## src/rtl/eth_tx_framer.sv

```systemverilog
// Ethernet TX framer: prepends the 14-byte L2 header to a 32-bit payload stream,
// realigns payload by 16 bits behind the header and zero-pads short frames to
// MIN_FRAME_BYTES (FCS excluded). The output is a single register stage.
//
// Handshake rule (all three interfaces): a beat transfers on a rising clk edge
// where valid and ready are both 1. A source holds valid and its data stable
// until that edge.
//
// FSM notes: HDR0/HDR1/HDR2 name the header word held in the output register.
// Payload words are generated from HDR2 onward (the first payload word
// replaces the HDR2 word with no bubble). The state holding the tlast beat
// stays put until that beat is accepted, then returns to IDLE.
module eth_tx_framer #(
  parameter int MIN_FRAME_BYTES = 60,
  parameter int LEN_W           = 11
) (
  input  logic        clk,
  input  logic        reset_n,
  input  logic [47:0] eth_hdr_mac_dest_i,
  input  logic [47:0] eth_hdr_mac_src_i,
  input  logic [15:0] eth_hdr_mac_type_i,
  input  logic        eth_hdr_vld_i,
  output logic        eth_hdr_rdy_o,
  input  logic [31:0] eth_pay_tdata_i,
  input  logic        eth_pay_tvld_i,
  input  logic        eth_pay_tlast_i,
  input  logic [3:0]  eth_pay_tkeep_i,
  output logic        eth_pay_trdy_o,
  output logic [31:0] eth_tx_tdata_o,
  output logic        eth_tx_tvld_o,
  output logic        eth_tx_tlast_o,
  output logic [3:0]  eth_tx_tkeep_o,
  input  logic        eth_tx_trdy_i,
  output logic [15:0] tx_frame_cnt_o
);

  typedef enum logic [2:0] {IDLE, HDR0, HDR1, HDR2, DATA, FLUSH, PAD} state_t;

  localparam logic [LEN_W:0] MIN_L = (LEN_W+1)'(MIN_FRAME_BYTES);
  localparam logic [LEN_W:0] FOUR  = (LEN_W+1)'(4);

  state_t            state_q, state_d;
  logic [15:0]       dest_lo_q, dest_lo_d;
  logic [47:0]       src_q, src_d;
  logic [15:0]       carry_q, carry_d;
  logic              flush_two_q, flush_two_d;
  logic [LEN_W-1:0]  cnt_q, cnt_d;
  logic [31:0]       tdata_q, tdata_d;
  logic [3:0]        tkeep_q, tkeep_d;
  logic              tlast_q, tlast_d;
  logic              tvld_q, tvld_d;
  logic [15:0]       frame_cnt_q, frame_cnt_d;
  logic              rdy_en_q;

  logic              ld;
  logic              hdr_rdy;
  logic              pay_rdy;
  logic [3:0]        beat_keep;
  logic [LEN_W:0]    ext;
  logic [LEN_W:0]    rem;
  logic              close_en;
  logic [31:0]       close_word;
  logic [2:0]        close_k;
  logic [2:0]        close_n;

  // Byte count (1..4) to MSB-contiguous keep.
  function automatic logic [3:0] keep_of(input logic [2:0] n);
    case (n)
      3'd1:    keep_of = 4'b1000;
      3'd2:    keep_of = 4'b1100;
      3'd3:    keep_of = 4'b1110;
      default: keep_of = 4'b1111;
    endcase
  endfunction

  // Frame byte counter add that sticks at all-ones.
  function automatic logic [LEN_W-1:0] sat_add(input logic [LEN_W-1:0] c, input logic [2:0] n);
    logic [LEN_W:0] s;
    s = {1'b0, c} + (LEN_W+1)'(n);
    sat_add = s[LEN_W] ? {LEN_W{1'b1}} : s[LEN_W-1:0];
  endfunction

  assign ld             = !tvld_q || eth_tx_trdy_i;
  assign eth_hdr_rdy_o  = hdr_rdy;
  assign eth_pay_trdy_o = pay_rdy;
  assign eth_tx_tdata_o = tdata_q;
  assign eth_tx_tvld_o  = tvld_q;
  assign eth_tx_tlast_o = tlast_q;
  assign eth_tx_tkeep_o = tkeep_q;
  assign tx_frame_cnt_o = frame_cnt_q;

  // Normalise payload keep: only a contiguous keep on the last beat is honoured.
  always_comb begin
    beat_keep = 4'b1111;
    if (eth_pay_tlast_i) begin
      case (eth_pay_tkeep_i)
        4'b1000, 4'b1100, 4'b1110: beat_keep = eth_pay_tkeep_i;
        default:                   beat_keep = 4'b1111;
      endcase
    end
  end

  // Next-state, output-stage load and frame length bookkeeping.
  always_comb begin
    state_d     = state_q;
    dest_lo_d   = dest_lo_q;
    src_d       = src_q;
    carry_d     = carry_q;
    flush_two_d = flush_two_q;
    cnt_d       = cnt_q;
    tdata_d     = tdata_q;
    tkeep_d     = tkeep_q;
    tlast_d     = tlast_q;
    tvld_d      = tvld_q;
    frame_cnt_d = frame_cnt_q;
    hdr_rdy     = (state_q == IDLE) && rdy_en_q;
    pay_rdy     = 1'b0;
    ext         = {1'b0, cnt_q};
    rem         = MIN_L - ext;
    close_en    = 1'b0;
    close_word  = 32'h0;
    close_k     = 3'd4;
    close_n     = 3'd4;

    if (tvld_q && tlast_q) begin
      // Final beat on the output: wait for it to be taken, then go idle.
      if (eth_tx_trdy_i) begin
        tvld_d      = 1'b0;
        tlast_d     = 1'b0;
        state_d     = IDLE;
        frame_cnt_d = frame_cnt_q + 16'd1;
      end
    end else begin
      case (state_q)
        IDLE: begin
          if (hdr_rdy && eth_hdr_vld_i) begin
            dest_lo_d = eth_hdr_mac_dest_i[15:0];
            src_d     = eth_hdr_mac_src_i;
            carry_d   = eth_hdr_mac_type_i;   // type leads the first payload word
            tdata_d   = eth_hdr_mac_dest_i[47:16];
            tkeep_d   = 4'b1111;
            tlast_d   = 1'b0;
            tvld_d    = 1'b1;
            cnt_d     = LEN_W'(4);
            state_d   = HDR0;
          end
        end
        HDR0: begin
          if (ld) begin
            tdata_d = {dest_lo_q, src_q[47:32]};
            cnt_d   = sat_add(cnt_q, 3'd4);
            state_d = HDR1;
          end
        end
        HDR1: begin
          if (ld) begin
            tdata_d = src_q[31:0];
            cnt_d   = sat_add(cnt_q, 3'd4);
            state_d = HDR2;
          end
        end
        HDR2, DATA: begin
          pay_rdy = ld;
          if (ld) begin
            if (!eth_pay_tvld_i) begin
              tvld_d = 1'b0;
            end else if (!eth_pay_tlast_i) begin
              tdata_d = {carry_q, eth_pay_tdata_i[31:16]};
              tkeep_d = 4'b1111;
              tvld_d  = 1'b1;
              carry_d = eth_pay_tdata_i[15:0];
              cnt_d   = sat_add(cnt_q, 3'd4);
              state_d = DATA;
            end else begin
              case (beat_keep)
                4'b1000: begin
                  close_en   = 1'b1;
                  close_word = {carry_q, eth_pay_tdata_i[31:24], 8'h00};
                  close_k    = 3'd3;
                end
                4'b1100: begin
                  close_en   = 1'b1;
                  close_word = {carry_q, eth_pay_tdata_i[31:16]};
                  close_k    = 3'd4;
                end
                default: begin
                  // 3 or 4 bytes: the tail spills into a FLUSH word.
                  tdata_d     = {carry_q, eth_pay_tdata_i[31:16]};
                  tkeep_d     = 4'b1111;
                  tvld_d      = 1'b1;
                  flush_two_d = (beat_keep == 4'b1111);
                  carry_d     = (beat_keep == 4'b1111) ? eth_pay_tdata_i[15:0]
                                                       : {eth_pay_tdata_i[15:8], 8'h00};
                  cnt_d       = sat_add(cnt_q, 3'd4);
                  state_d     = FLUSH;
                end
              endcase
            end
          end
        end
        FLUSH: begin
          if (ld) begin
            close_en   = 1'b1;
            close_word = {carry_q, 16'h0000};
            close_k    = flush_two_q ? 3'd2 : 3'd1;
          end
        end
        PAD: begin
          if (ld) begin
            tdata_d = 32'h0;
            tvld_d  = 1'b1;
            if (rem <= FOUR) begin
              tlast_d = 1'b1;
              tkeep_d = keep_of(rem[2:0]);
              cnt_d   = sat_add(cnt_q, rem[2:0]);
            end else begin
              tkeep_d = 4'b1111;
              cnt_d   = sat_add(cnt_q, 3'd4);
            end
          end
        end
        default: state_d = IDLE;
      endcase

      // Last payload word: either it ends the frame or padding follows.
      if (close_en) begin
        tdata_d = close_word;
        tvld_d  = 1'b1;
        if (ext + FOUR >= MIN_L) begin
          close_n = (ext + (LEN_W+1)'(close_k) >= MIN_L) ? close_k : rem[2:0];
          tlast_d = 1'b1;
          tkeep_d = keep_of(close_n);
          cnt_d   = sat_add(cnt_q, close_n);
        end else begin
          tlast_d = 1'b0;
          tkeep_d = 4'b1111;
          cnt_d   = sat_add(cnt_q, 3'd4);
          state_d = PAD;
        end
      end
    end
  end

  // State, header capture and output register stage.
  always_ff @(posedge clk or negedge reset_n) begin
    if (!reset_n) begin
      state_q     <= IDLE;
      dest_lo_q   <= '0;
      src_q       <= '0;
      carry_q     <= '0;
      flush_two_q <= 1'b0;
      cnt_q       <= '0;
      tdata_q     <= '0;
      tkeep_q     <= '0;
      tlast_q     <= 1'b0;
      tvld_q      <= 1'b0;
      frame_cnt_q <= '0;
      rdy_en_q    <= 1'b0;
    end else begin
      state_q     <= state_d;
      dest_lo_q   <= dest_lo_d;
      src_q       <= src_d;
      carry_q     <= carry_d;
      flush_two_q <= flush_two_d;
      cnt_q       <= cnt_d;
      tdata_q     <= tdata_d;
      tkeep_q     <= tkeep_d;
      tlast_q     <= tlast_d;
      tvld_q      <= tvld_d;
      frame_cnt_q <= frame_cnt_d;
      rdy_en_q    <= 1'b1;
    end
  end

endmodule

```

## config.mk

```make
export PLATFORM = asap7
export DESIGN_NAME = eth_tx_framer
export DESIGN_NICKNAME = d
export VERILOG_FILES = /design/src/rtl/eth_tx_framer.sv
export SDC_FILE = /design/constraint.sdc
export NUM_CORES = 1
export LEC_CHECK = 0
export BUFFER_PORTS_ARGS = -buffer_cell BUFx4_ASAP7_75t_R
export CAP_MARGIN = 20
export CORE_ASPECT_RATIO = 1.4
export CORE_MARGIN = 1
export CORE_UTILIZATION = 54
export CORNER = TC
export DETAILED_ROUTE_END_ITERATION = 8
export PLACE_DENSITY = 0.86
export SYNTH_ARGS = -nofsm -noshare
export SYNTH_HDL_FRONTEND = slang
export SYNTH_SLANG_ARGS = --single-unit
```

## constraint.sdc

```tcl
# times in ps, capacitances in fF
create_clock -name clk -period 930 [get_ports clk]
set_input_delay 46.5 -clock clk [delete_from_list [all_inputs] [get_ports clk]]
set_output_delay 46.5 -clock clk [all_outputs]
set_load 1 [all_outputs]
```

# Word-level counts from Yosys, hierarchy flattened
# Index checks and enable logic that the tools add are counted.
# W data, S select, Z words.
[totals] reg_bits=150 out_inout_bits=56
[op_classes] bitwise=2 addsub=6 n_reduce_logical=26 muxes=98 n_lt_le_gt_ge=3 eq_ne=36
[op_table] cell="$mux W32" n=13
[op_table] cell="$pmux W32 S5" n=1
[op_table] cell="$mux W11" n=13
[op_table] cell="$pmux W32 S2" n=2
[op_table] cell="$mux W16" n=5
[op_table] cell="$mux W3" n=18
[op_table] cell="$mux W4" n=11
[op_table] cell="$pmux W11 S4" n=1
[op_table] cell="$add A11 B3 Y12" n=3
[op_table] cell="$pmux W16 S2" n=1
[op_table] cell="$eq A4 B4 Y1 const B" n=6
[op_table] cell="$ge A12 B6 Y1 const B" n=2
[op_table] cell="$mux W1" n=23
[op_table] cell="$eq A3 B2 Y1 const B" n=6
[op_table] cell="$ne A3 B3 Y1 const B" n=6
[op_table] cell="$pmux W3 S3" n=2
[op_table] cell="$reduce_and A6 Y1" n=3
[op_table] cell="$add A16 B1 Y16 const B" n=1
[op_table] cell="$ne A4 B4 Y1 const B" n=4
[op_table] cell="$pmux W3 S5" n=1
[op_table] cell="$add A11 B3 Y12 const B" n=1
[op_table] cell="$le A12 B3 Y1 const B" n=1
[op_table] cell="$pmux W4 S3" n=1
[op_table] cell="$sub A6 B11 Y12 const A" n=1
[op_table] cell="other kinds (29)" n=45

# Longest topological paths before layout
# Gate-level depths: netlist (run 1).
[depth] word_depth=18 ltp_mapped=15 mapped_depth_nobuf=11

# Worst setup path before layout (run 1)
# Ideal clock, no wire load.
[synth_path] path_kind="reg2reg" from="register state_q[1]" to="register cnt_q[4]" slack_ps=439.9 synth_period_minus_slack_ps=490.1 path_buffers=3 path_stages_with_launch=15 t_arrival_ps=463.7 cell_sequence="DFFASRHQNx1 -> INVx1 -> OR4x1 -> BUFx6f -> OR2x2 -> OA21x2 -> OA22x2 -> OR3x1 -> BUFx6f -> AOI221x1 -> NAND3x1 -> AO21x1 -> BUFx6f -> OA221x2 -> AOI211x1"
[synth_via] elab_chain_len=11
[synth_lines] element="from (decl)" line="42" source="state_t state_q, state_d;"
[synth_lines] element="from (signal assigned)" line="260" source="state_q <= state_d;"
[synth_lines] element="$eq A3 B2 Y1 or $eq A3 B3 Y1 (tied branches)" line="134" source="case (state_q)"
[synth_lines] element="$reduce_or A2 Y1" line="134"
[synth_lines] element="$pmux W3 S2" line="134"
[synth_lines] element="$mux W3" line="125" source="if (tvld_q && tlast_q) begin"
[synth_lines] element="$add A11 B3 Y12" line="230" source="close_n = (ext + (LEN_W+1)'(close_k) >= MIN_L) ? close_k : rem[2:0];"
[synth_lines] element="$ge A12 B6 Y1" line="230"
[synth_lines] element="$mux W3" line="230"
[synth_lines] element="$add A11 B3 Y12" line="79" source="s = {1'b0, c} + (LEN_W+1)'(n);"
[synth_lines] element="$mux W11" line="80" source="sat_add = s[LEN_W] ? {LEN_W{1'b1}} : s[LEN_W-1:0];"
[synth_lines] element="$mux W11" line="229" source="if (ext + FOUR >= MIN_L) begin"
[synth_lines] element="$mux W11" line="226" source="if (close_en) begin"
[synth_lines] element="to (signal assigned)" line="265" source="cnt_q <= cnt_d;"
[synth_lines] element="to (decl)" line="47" source="logic [LEN_W-1:0] cnt_q, cnt_d;"
# Several ways; a longest one is shown, not always the timed one. The select of a mux whose other input is x is not followed.
# A chain may end at the register's enable or synchronous reset.

# Worst setup path in the final report (run 1)
[layout_path] from="register state_q[0]" to="register cnt_q[3]"
# Same word-level chain as after synthesis.

==> results of run 1 <==
cell usage after synthesis, types with 27 or more instances:
cell type / count / area (um^2)
OA21x2: 53 / 5.41
AO22x1: 68 / 8.92
AO221x1: 29 / 4.23
BUFx2: 69 / 5.03
NOR2x1: 107 / 9.36
OR3x1: 27 / 2.36
AOI21x1: 34 / 3.97
INVx1: 124 / 5.42
DFFASRHQNx1: 150 / 56.9
AO21x1: 130 / 11.4
AND2x2: 33 / 2.89
NAND2x1: 49 / 4.29
layout make-up:
cell class | count | area (um^2)
well taps | 138 | 4.02
repair buffers | 303 | 28.4
inverters | 124 | 5.42
clock buffers | 20 | 3.79
multi-input cells | 661 | 69.4
flip-flops and latches | 150 | 56.9
fillers | 1222 | 74.6
tie cells | 151 | 6.60
clock inverters | 12 | 1.39
placed cells by master (no fill, tap or decap), drive strengths merged:
cell,n
AND2,33
AND3,16
AND4,9
AO21,130
AO211,1
AO22,68
AO221,29
AO31,2
AO32,7
AO33,3
AOI21,34
AOI211,5
AOI22,2
AOI221,2
BUF,323
CKINVDC,1
DFFASRHQN,150
INV,135
NAND2,49
NAND3,4
NOR2,108
NOR3,2
OA21,53
OA211,21
OA22,3
OA221,1
OAI21,18
OAI22,2
OR2,9
OR3,27
OR4,5
OR5,1
TIEHI,151
XNOR2,17
worst reg2reg max path: cells and delay by family, from the launching register on:
family / cells / stage delay, ps
AOI/OAI and AO/OA: 7 / 294
DFF: 1 / 164
and+or+nand+nor: 4 / 204
cells by family (layout without fill, tap and decap cells):
group | after synthesis | in the layout | share of synthesized area
DFF | 150 | 150 | 0.414
other | 1 | 151 | 0.000318
and+or+nand+nor | 263 | 263 | 0.173
AOI/OAI and AO/OA | 381 | 381 | 0.313
xor gates and xnor gates | 17 | 17 | 0.0199
buffers and inverters | 197 | 459 | 0.0804
routing by layer:
layer  vias up  GRT usage  wire length, um
M1        4139          -                -
M2        5895      0.246              984
M3         832      0.266             1750
M4         185     0.0348              368
M5           0     0.0497              186
M6           0          0                0
M7           -          0                0
through the flow:
| stage | area (um^2) | hold slack (ps) | util | std cells |
|---|---|---|---|---|
| after floorplan | 144 | 25.3 | - | 1159 |
| after global placement | 164 | 56.9 | 0.656 | 1441 |
| after detailed placement | 164 | 57.3 | 0.656 | 1441 |
| after CTS | 174 | 0.277 | 0.696 | 1537 |
| after global routing | 176 | -0.717 | 0.702 | 1559 |
| final | 176 | 0.736 | 0.702 | 1559 |
timing repair:
action                    4_1_cts  5_1_grt
hold buffers                   64       22
hold endpoints to repair       64       26
resized for setup               0        0
worst max path at each step:
stage,start,end,slack [ps],depth (start not counted)
5_1_grt,state_q[0]$_DFFE_PN0P_,cnt_q[3]$_DFFE_PN0P_,223,11
6_report,state_q[0]$_DFFE_PN0P_,cnt_q[3]$_DFFE_PN0P_,247,11
3_5_place_dp,state_q[0]$_DFFE_PN0P_,cnt_q[3]$_DFFE_PN0P_,252,11
2_1_floorplan,state_q[1]$_DFFE_PN0P_,cnt_q[4]$_DFFE_PN0P_,440,14
4_1_cts,state_q[0]$_DFFE_PN0P_,cnt_q[3]$_DFFE_PN0P_,255,11
3_3_place_gp,state_q[0]$_DFFE_PN0P_,cnt_q[3]$_DFFE_PN0P_,267,11
flip-flops by register name, indices dropped and copies added (netlist names):
| signal | cells |
|---|---|
| carry_q | 16 |
| cnt_q | 11 |
| dest_lo_q | 16 |
| eth_tx_tdata_o | 32 |
| eth_tx_tkeep_o | 4 |
| eth_tx_tlast_o | 1 |
| eth_tx_tvld_o | 1 |
| flush_two_q | 1 |
| rdy_en_q | 1 |
| src_q | 48 |
| state_q | 3 |
| tx_frame_cnt_o | 16 |
power breakdown:
part	internal, uW	switching (uW)
Sequential	323	86.0
Combinational	369	343
Clock	90.6	82.4
==> impl_metrics.env, run 1 <==
export IMPL_insertion_delay_ps=87
export IMPL_synth_cell_type_count=35
export IMPL_fin_tns_setup_ps=0
export IMPL_final_layout_size_suffix_gt1_frac=0.337
export IMPL_cp_max_fo=40
export IMPL_final_nets=1562
export IMPL_r2r_slack_ps=247
export IMPL_drt_first_iter_violations=347
export IMPL_start_kind="flop"
export IMPL_first_global_vias=10434
export IMPL_hold_viol=0
export IMPL_hpwl_mm=2.36
export IMPL_relSlewSlack=0.133
export IMPL_r2r_end="cnt_q[3]$_DFFE_PN0P_"
export IMPL_drt_total_wl_mm=3.29
export IMPL_path_cells="NOR2x1, NAND2x1, AO211x2, OA21x2, OA22x2, OR3x1, AOI221x1, NAND3x1, AO21x1, AOI211x1, AOI211x1"
export IMPL_layout_setup_ws_ps=247
export IMPL_clock_skew_ps=7.24
export IMPL_fin_crit_ps=683
export IMPL_syn_instance_count=1009
export IMPL_synthArstFlopShare=1.00
export IMPL_clk_path_buf_depth=2
export IMPL_tritoncts="done"
export IMPL_powerDensity_nw_per_um2=7360
export IMPL_syn_mean_instance_area_um2=0.136
export IMPL_die_height_um=20.9
export IMPL_path_class="reg -> reg"
export IMPL_htreeDepth=4
export IMPL_core_area_um2=250
export IMPL_syn_to_final_growth_pct=28.0
export IMPL_wl_per_cell_um=2.11
export IMPL_route_detailed_drc=0
export IMPL_rsz0062_at_grt="false"
export IMPL_rr_startpoint="state_q[0]$_DFFE_PN0P_"
export IMPL_fmax_mhz=1460
export IMPL_worst_slew_pin_slew_ps=278
export IMPL_drv_slew=0
export IMPL_yosysWarningCount=1
export IMPL_post_drt_via_cell_ratio=7.09
export IMPL_antenna_cells=0
export IMPL_seq_area_frac_synth=0.414
export IMPL_path_delay_family="compound AO/OA/AOI/OAI gates"
export IMPL_leakage_uw=0.122
export IMPL_end_kind="flop"
export IMPL_ctsRootBufferMaster="BUFx4"
export IMPL_vdd_drop_max_mv=2.50
export IMPL_arrival_ps=746
export IMPL_max_stage_delay_ps=164
export IMPL_fin_crit_sh=0.734
export IMPL_ys_flop_type="DFFASRHQNx1"
export IMPL_cts_buffers=17
export IMPL_rows=69
export IMPL_port_buffers=209
export IMPL_grt_max_degree=97
export IMPL_status="finished clean"
export IMPL_dpl_worst_slack_ps=252
export IMPL_drv_cap=0
export IMPL_initial_core_util=0.548
export IMPL_globalplace_congestion=0.603
export IMPL_ant_nets=0
export IMPL_p_total_uw=1290
export IMPL_setup_violations=0
export IMPL_hold_class="in -> async"
export IMPL_io_pins=210
export IMPL_vias=11051
export IMPL_die_w_um=15.5
export IMPL_cp_required_ps=993
export IMPL_crit_buf_inv=0
export IMPL_critPathSlowestCell="DFFASRHQNx1"
export IMPL_grtUsageTotal=0.122
export IMPL_clkTransAtPathRegs_ps=16
export IMPL_ff2ff_path_depth=11
export IMPL_clock_sinks=150
export IMPL_grt_ovfl_total=0
export IMPL_dieArea_um2=323
export IMPL_timing_critical_path_mode_cell="AOI211x1"
export IMPL_netlist_area_um2=137
export IMPL_ys_ff_latch=150
export IMPL_drt_pass1_iter_count=4
export IMPL_cts_setup_buffers=0
export IMPL_grt_pass1_wl_mm=5.12
Power figures use the tool's default switching activity.
==> run 2, diff against run 1 <==
==> constraint.sdc (replaced) <==
# times in ps, capacitances in fF
create_clock -name clk -period 658 [get_ports clk]
set_input_delay 32.9 -clock clk [delete_from_list [all_inputs] [get_ports clk]]
set_output_delay 32.9 -clock clk [all_outputs]
set_load 1 [all_outputs]
==> impl_metrics.env, run 2 (synthesis results as in run 1) <==
export IMPL_status="complete, but fails checks"
export IMPL_violations="hold timing, slew limit"
export IMPL_comb_power_share=0.563
export IMPL_port_buffers=209
export IMPL_grt_pass1_wl_mm=5.50
export IMPL_drt_first_iter_violations=343
export IMPL_worst_slew_pin_slew_ps=534
export IMPL_final_nets=1654
export IMPL_syn_to_final_growth_pct=33.8
export IMPL_drv_slew=103
export IMPL_grtUsageTotal=0.132
export IMPL_insertion_delay_ps=87
export IMPL_ff2ff_path_depth=12
export IMPL_drv_cap=0
export IMPL_multi_input_area_um2=69.4
export IMPL_fin_tns_setup_ps=0
export IMPL_largest_reg_flops=48
export IMPL_die_w_um=15.5
export IMPL_hold_viol=1
export IMPL_drt_total_wl_mm=3.48
export IMPL_rows=69
export IMPL_r2r_end="cnt_q[3]$_DFFE_PN0P_"
export IMPL_r2r_slack_ps=65
export IMPL_grt_max_degree=129
export IMPL_globalplace_congestion=0.597
export IMPL_post_drt_via_cell_ratio=7.06
export IMPL_wl_per_cell_um=2.11
export IMPL_p_total_uw=1870
export IMPL_initial_core_util=0.548
export IMPL_clock_sinks=150
export IMPL_drt_pass1_iter_count=4
export IMPL_final_common_cell="BUFx4"
export IMPL_cp_max_fo=19
export IMPL_core_area_um2=250
export IMPL_ctsRootBufferMaster="BUFx4"
export IMPL_powerDensity_nw_per_um2=10200
export IMPL_clk_path_buf_depth=2
export IMPL_internal_power_uw=1120
export IMPL_end_kind="flop"
export IMPL_fmax_mhz=1690
export IMPL_die_height_um=20.9
export IMPL_rsz0062_at_grt="false"
export IMPL_place_area_um2=165
export IMPL_cts_resized=0
export IMPL_rr_startpoint="state_q[1]$_DFFE_PN0P_"
export IMPL_start_kind="flop"
export IMPL_final_layout_size_suffix_gt1_frac=0.377
export IMPL_nFillCells=1079
export IMPL_clkTransAtPathRegs_ps=18
export IMPL_final_seq_area_um2=56.9
export IMPL_dieArea_um2=323
export IMPL_cp_required_ps=722
export IMPL_finalInstanceArea_um2=184
export IMPL_relSlewSlack=-0.667
export IMPL_switching_power_uw=750
export IMPL_setup_violations=0
export IMPL_netSwitchingFraction=0.401
export IMPL_path_class="reg -> reg"
export IMPL_route_detailed_drc=0
export IMPL_seqPwrFrac=0.303
export IMPL_first_global_vias=11125
export IMPL_ant_nets=0
export IMPL_timing_hold_ws_ps=-0.387
export IMPL_arrival_ps=657
export IMPL_hold_class="in -> async"
export IMPL_clkPwrFrac=0.133
export IMPL_hpwl_mm=2.43
export IMPL_cts_buffers=17
export IMPL_largest_register="src_q"
export IMPL_vdd_drop_max_mv=3.40
export IMPL_io_pins=210
export IMPL_layout_common_cells="BUFx4 (210), BUFx2 (173), TIEHIx1 (151)"
export IMPL_htreeDepth=4
export IMPL_leakage_uw=0.129
export IMPL_clock_skew_ps=5.84
export IMPL_grt_ovfl_total=0
export IMPL_fin_crit_sh=0.901
export IMPL_antenna_cells=0
export IMPL_fin_crit_ps=593
export IMPL_tritoncts="done"
export IMPL_vias=11662
## run 2: power by group through the flow
stage	combinational [uW]	clock, uW	sequential (uW)
2_1_floorplan	858	0	542
3_3_place_gp	996	0	569
3_5_place_dp	1010	0	572
4_1_cts	1040	250	566
5_1_grt	1090	258	574
6_report	1050	249	567
## run 2: worst max path at each step
stage | from | endpoint | cells after the start
floorplan | state_q[1]$_DFFE_PN0P_ | cnt_q[4]$_DFFE_PN0P_ | 14
finish | state_q[1]$_DFFE_PN0P_ | cnt_q[3]$_DFFE_PN0P_ | 12
CTS | state_q[1]$_DFFE_PN0P_ | cnt_q[3]$_DFFE_PN0P_ | 12
global placement | state_q[1]$_DFFE_PN0P_ | cnt_q[3]$_DFFE_PN0P_ | 12
detailed placement | state_q[1]$_DFFE_PN0P_ | cnt_q[3]$_DFFE_PN0P_ | 12
global route | state_q[1]$_DFFE_PN0P_ | cnt_q[3]$_DFFE_PN0P_ | 12
## run 2: per-stage QoR
step           utilization  std cells  hold slack, ps  setup slack [ps]
4_1_cts              0.733       1650           0.172              76.0
3_3_place_gp         0.658       1446            56.4              84.6
5_1_grt              0.733       1651            1.09              53.1
2_1_floorplan            -       1159            11.7               168
6_report             0.733       1651          -0.387              64.9
3_5_place_dp         0.658       1446            56.2              76.1
## run 2: cell type report
| cell class | instances | area share |
|---|---|---|
| repair buffers | 395 | 0.191 |
| clock buffers | 17 | 0.0183 |
| multi-input cells | 661 | 0.378 |
| inverters | 124 | 0.0295 |
| tie cells | 151 | 0.0359 |
| well taps | 138 | 0.0219 |
| clock inverters | 15 | 0.0158 |
| flip-flops and latches | 150 | 0.309 |
## run 2: repair_timing
item,CTS,global route
endpoints found under the hold margin,181,1
setup buffers,0,0
hold buffers,172,1
## run 2: per-layer routing
metal	up-vias	share of wire	wire (um)	global-route usage
M7	-	0	0	0
M6	0	0	0	0
M5	0	0.056	194	0.0491
M4	200	0.11	388	0.0340
M3	913	0.54	1900	0.302
M2	6226	0.29	1000	0.254
M1	4323	-	-	-
## run 2: worst max-delay path, cell delays in order (launching register included)
cell and delay, ps:
DFFASRHQNx1 75, BUFx3 47, AND2x2 33, NAND2x1 24
AO211x2 50, OA21x2 33, OA22x2 30, OR3x1 49
AOI221x1 71, NAND3x1 56, AO21x1 53, AOI211x1 28
AOI211x1 20
==> run 3, diff against run 2 <==
--- a/config.mk
+++ b/config.mk
@@ -5,6 +5,7 @@
 export SDC_FILE = /design/constraint.sdc
 export NUM_CORES = 1
 export LEC_CHECK = 0
+export ABC_AREA = 1
 export BUFFER_PORTS_ARGS = -buffer_cell BUFx4_ASAP7_75t_R
 export CAP_MARGIN = 20
 export CORE_ASPECT_RATIO = 1.4
@@ -12,7 +13,7 @@
 export CORE_UTILIZATION = 54
 export CORNER = TC
 export DETAILED_ROUTE_END_ITERATION = 8
-export PLACE_DENSITY = 0.86
+export PLACE_DENSITY = 0.87
 export SYNTH_ARGS = -nofsm -noshare
 export SYNTH_HDL_FRONTEND = slang
 export SYNTH_SLANG_ARGS = --single-unit
==> impl_metrics.env, run 3 <==
export IMPL_clock_skew_ps=6.39
export IMPL_seq_area_frac_synth=0.427
export IMPL_drv_slew=0
export IMPL_drt_total_wl_mm=3.68
export IMPL_cts_setup_buffers=0
export IMPL_route_detailed_drc=0
export IMPL_timing_hold_ws_ps=6.25
export IMPL_vdd_drop_max_mv=7.87
export IMPL_syn_instance_count=996
export IMPL_timing_critical_path_mode_cell="AOI21x1"
export IMPL_port_buffers=209
export IMPL_critPathSlowestCell="DFFASRHQNx1"
export IMPL_max_stage_delay_ps=88
export IMPL_antenna_cells=0
export IMPL_yosysWarningCount=1
export IMPL_worst_slew_pin_slew_ps=230
export IMPL_cp_required_ps=724
export IMPL_syn_mean_instance_area_um2=0.134
export IMPL_largest_reg_flops=48
export IMPL_globalplace_congestion=0.596
export IMPL_tritoncts="done"
export IMPL_hold_viol=0
export IMPL_nFillCells=982
export IMPL_powerDensity_nw_per_um2=10700
export IMPL_initial_core_util=0.548
export IMPL_ys_ff_latch=150
export IMPL_io_pins=210
export IMPL_grt_max_degree=151
export IMPL_rows=68
export IMPL_drv_cap=0
export IMPL_hpwl_mm=2.37
export IMPL_cp_max_fo=17
export IMPL_place_inst=1448
export IMPL_layout_common_cells="BUFx4 (210), AO21x1 (174), NOR2x1 (173)"
export IMPL_path_class="reg -> reg"
export IMPL_wl_per_cell_um=2.23
export IMPL_start_kind="flop"
export IMPL_ys_flop_type="DFFASRHQNx1"
export IMPL_yosysMostFrequentCell="AO21x1"
export IMPL_largest_register="src_q"
export IMPL_synth_top_area_frac=0.427
export IMPL_path_delay_family="compound AO/OA/AOI/OAI gates"
export IMPL_cts_buffers=17
export IMPL_drt_first_iter_violations=367
export IMPL_grt_ovfl_total=0
export IMPL_crit_buf_inv=3
export IMPL_ctsRootBufferMaster="BUFx4"
export IMPL_final_nets=1659
export IMPL_synth_commonest_cells="AO21x1 (174), NOR2x1 (173), DFFASRHQNx1 (150)"
export IMPL_core_area_um2=243
export IMPL_final_common_cell="BUFx4"
export IMPL_setup_violations=0
export IMPL_syn_to_final_growth_pct=35.8
export IMPL_clock_sinks=150
export IMPL_rsz0062_at_grt="false"
export IMPL_synthArstFlopShare=1.00
export IMPL_fin_tns_setup_ps=0
export IMPL_status="finished clean"
export IMPL_die_w_um=15.3
export IMPL_die_height_um=20.6
export IMPL_end_kind="flop"
export IMPL_leakage_uw=0.132
export IMPL_htreeDepth=4
export IMPL_finalNonFillerCells=1654
export IMPL_fmax_mhz=1600
export IMPL_clkTransAtPathRegs_ps=17
export IMPL_relSlewSlack=0.280
export IMPL_hold_class="in -> reg"
export IMPL_fin_crit_sh=0.950
export IMPL_synth_top_area_cell="DFFASRHQNx1"
export IMPL_fin_crit_ps=625
export IMPL_final_layout_size_suffix_gt1_frac=0.341
export IMPL_clk_path_buf_depth=2
export IMPL_synthTopCellsByArea="DFFASRHQNx1 (43%), AO21x1 (11%), NOR2x1 (11%)"
export IMPL_insertion_delay_ps=87
export IMPL_ant_nets=0
export IMPL_grtUsageTotal=0.144
export IMPL_netlist_area_um2=133
export IMPL_vias=11515
export IMPL_dieArea_um2=314
export IMPL_post_drt_via_cell_ratio=6.96
export IMPL_grt_pass1_wl_mm=5.67
export IMPL_synth_cell_type_count=35
export IMPL_drt_pass1_iter_count=4
export IMPL_path_cells="AOI21x1, NOR2x2, NAND3x2, AOI21x1, OAI21x1, AOI21x1, NAND2x2, INVx2, AOI21x1, NOR2x2, NAND2x2, INVx4, NAND2x2, AOI21x1, INVx3, NAND2x2, XOR2x1, AO21x1, AOI21x1"
export IMPL_r2r_slack_ps=33
export IMPL_first_global_vias=10987
export IMPL_arrival_ps=691
-- run 3: changes by cell type in the layout (fill, tap and decap cells not counted), sizes merged, moves of 16 or more --
cell	delta
XNOR2	-17
OA211	-16
AO22	-44
AO21	+44
OA21	-32
XOR2	+22
INV	+29
OR3	-24
NOR2	+69
OAI22	+16
-- run 3: worst register-to-register path, stage by stage (launching register included) --
cell and delay [ps]:
DFFASRHQNx1 88, AOI21x1 55, NOR2x2 55, NAND3x2 40, AOI21x1 28, OAI21x1 28
AOI21x1 40, NAND2x2 43, INVx2 14, AOI21x1 21, NOR2x2 25, NAND2x2 29
INVx4 13, NAND2x2 16, AOI21x1 19, INVx3 17, NAND2x2 11, XOR2x1 25
AO21x1 25, AOI21x1 12
-- run 3: path summary, 6_finish.rpt --
kind / startpoint / to / cells past startpoint
max: state_q[2]$_DFFE_PN0P_ / cnt_q[2]$_DFFE_PN0P_ / 19
min: eth_pay_tdata_i[11] / carry_q[11]$_DFFE_PN0P_ / 4
max reg2reg: state_q[2]$_DFFE_PN0P_ / cnt_q[2]$_DFFE_PN0P_ / 19
min reg2reg: eth_tx_tkeep_o[3]$_DFFE_PN0P_ / eth_tx_tkeep_o[3]$_DFFE_PN0P_ / 1
max in group asynchronous: reset_n / dest_lo_q[3]$_DFFE_PN0P_ / 6
min in group asynchronous: reset_n / src_q[40]$_DFFE_PN0P_ / 5
-- run 3: final cells by class --
class                           count  area, um^2  share of cell area
Multi-Input combinational cell    641        65.4               0.361
Sequential cell                   150        56.9               0.314
Timing Repair Buffer              394        35.9               0.199
Inverter                          150        6.81              0.0376
Tie cell                          151        6.60              0.0365
Tap cell                          136        3.97              0.0219
Clock buffer                       19        3.75              0.0207
Clock inverter                     13        1.62             0.00894
-- run 3: cells by family after synthesis --
kind of cell              after synthesis  share of synthesized area
AOI/OAI and AO/OA                     327                      0.259
and+or+nand+nor                       292                      0.206
buffers and inverters                 204                     0.0818
DFF                                   150                      0.427
xor gates and xnor gates               22                     0.0266
other                                   1                   0.000328
-- run 3: per-stage QoR --
stage	total power, uW	worst slack, ps	cell area, um^2	utilization
floorplan	1460	104	140	-
global placement	1620	56.0	162	0.668
detailed placement	1630	38.2	162	0.668
CTS	1910	38.9	180	0.740
global route	2000	5.49	181	0.745
finish	1940	33.1	181	0.745
-- run 3: metal layers --
layer / track usage / up-vias / wire length [um]
M1: - / 4169 / -
M3: 0.313 / 1166 / 1960
M6: 0 / 4 / 0
M5: 0.0692 / 4 / 265
M4: 0.0429 / 231 / 499
M2: 0.275 / 5941 / 963
M7: 0 / - / 0
-- run 3: repair_timing --
item / 4_1_cts / 5_1_grt
hold endpoints to repair: 97 / 51
resized for setup: 0 / 0
hold buffers: 169 / 3
-- run 3: report_power, final --
part	switching, uW	total [uW]	internal [uW]
Clock	123	253	130
Sequential	119	565	445
Combinational	602	1130	525
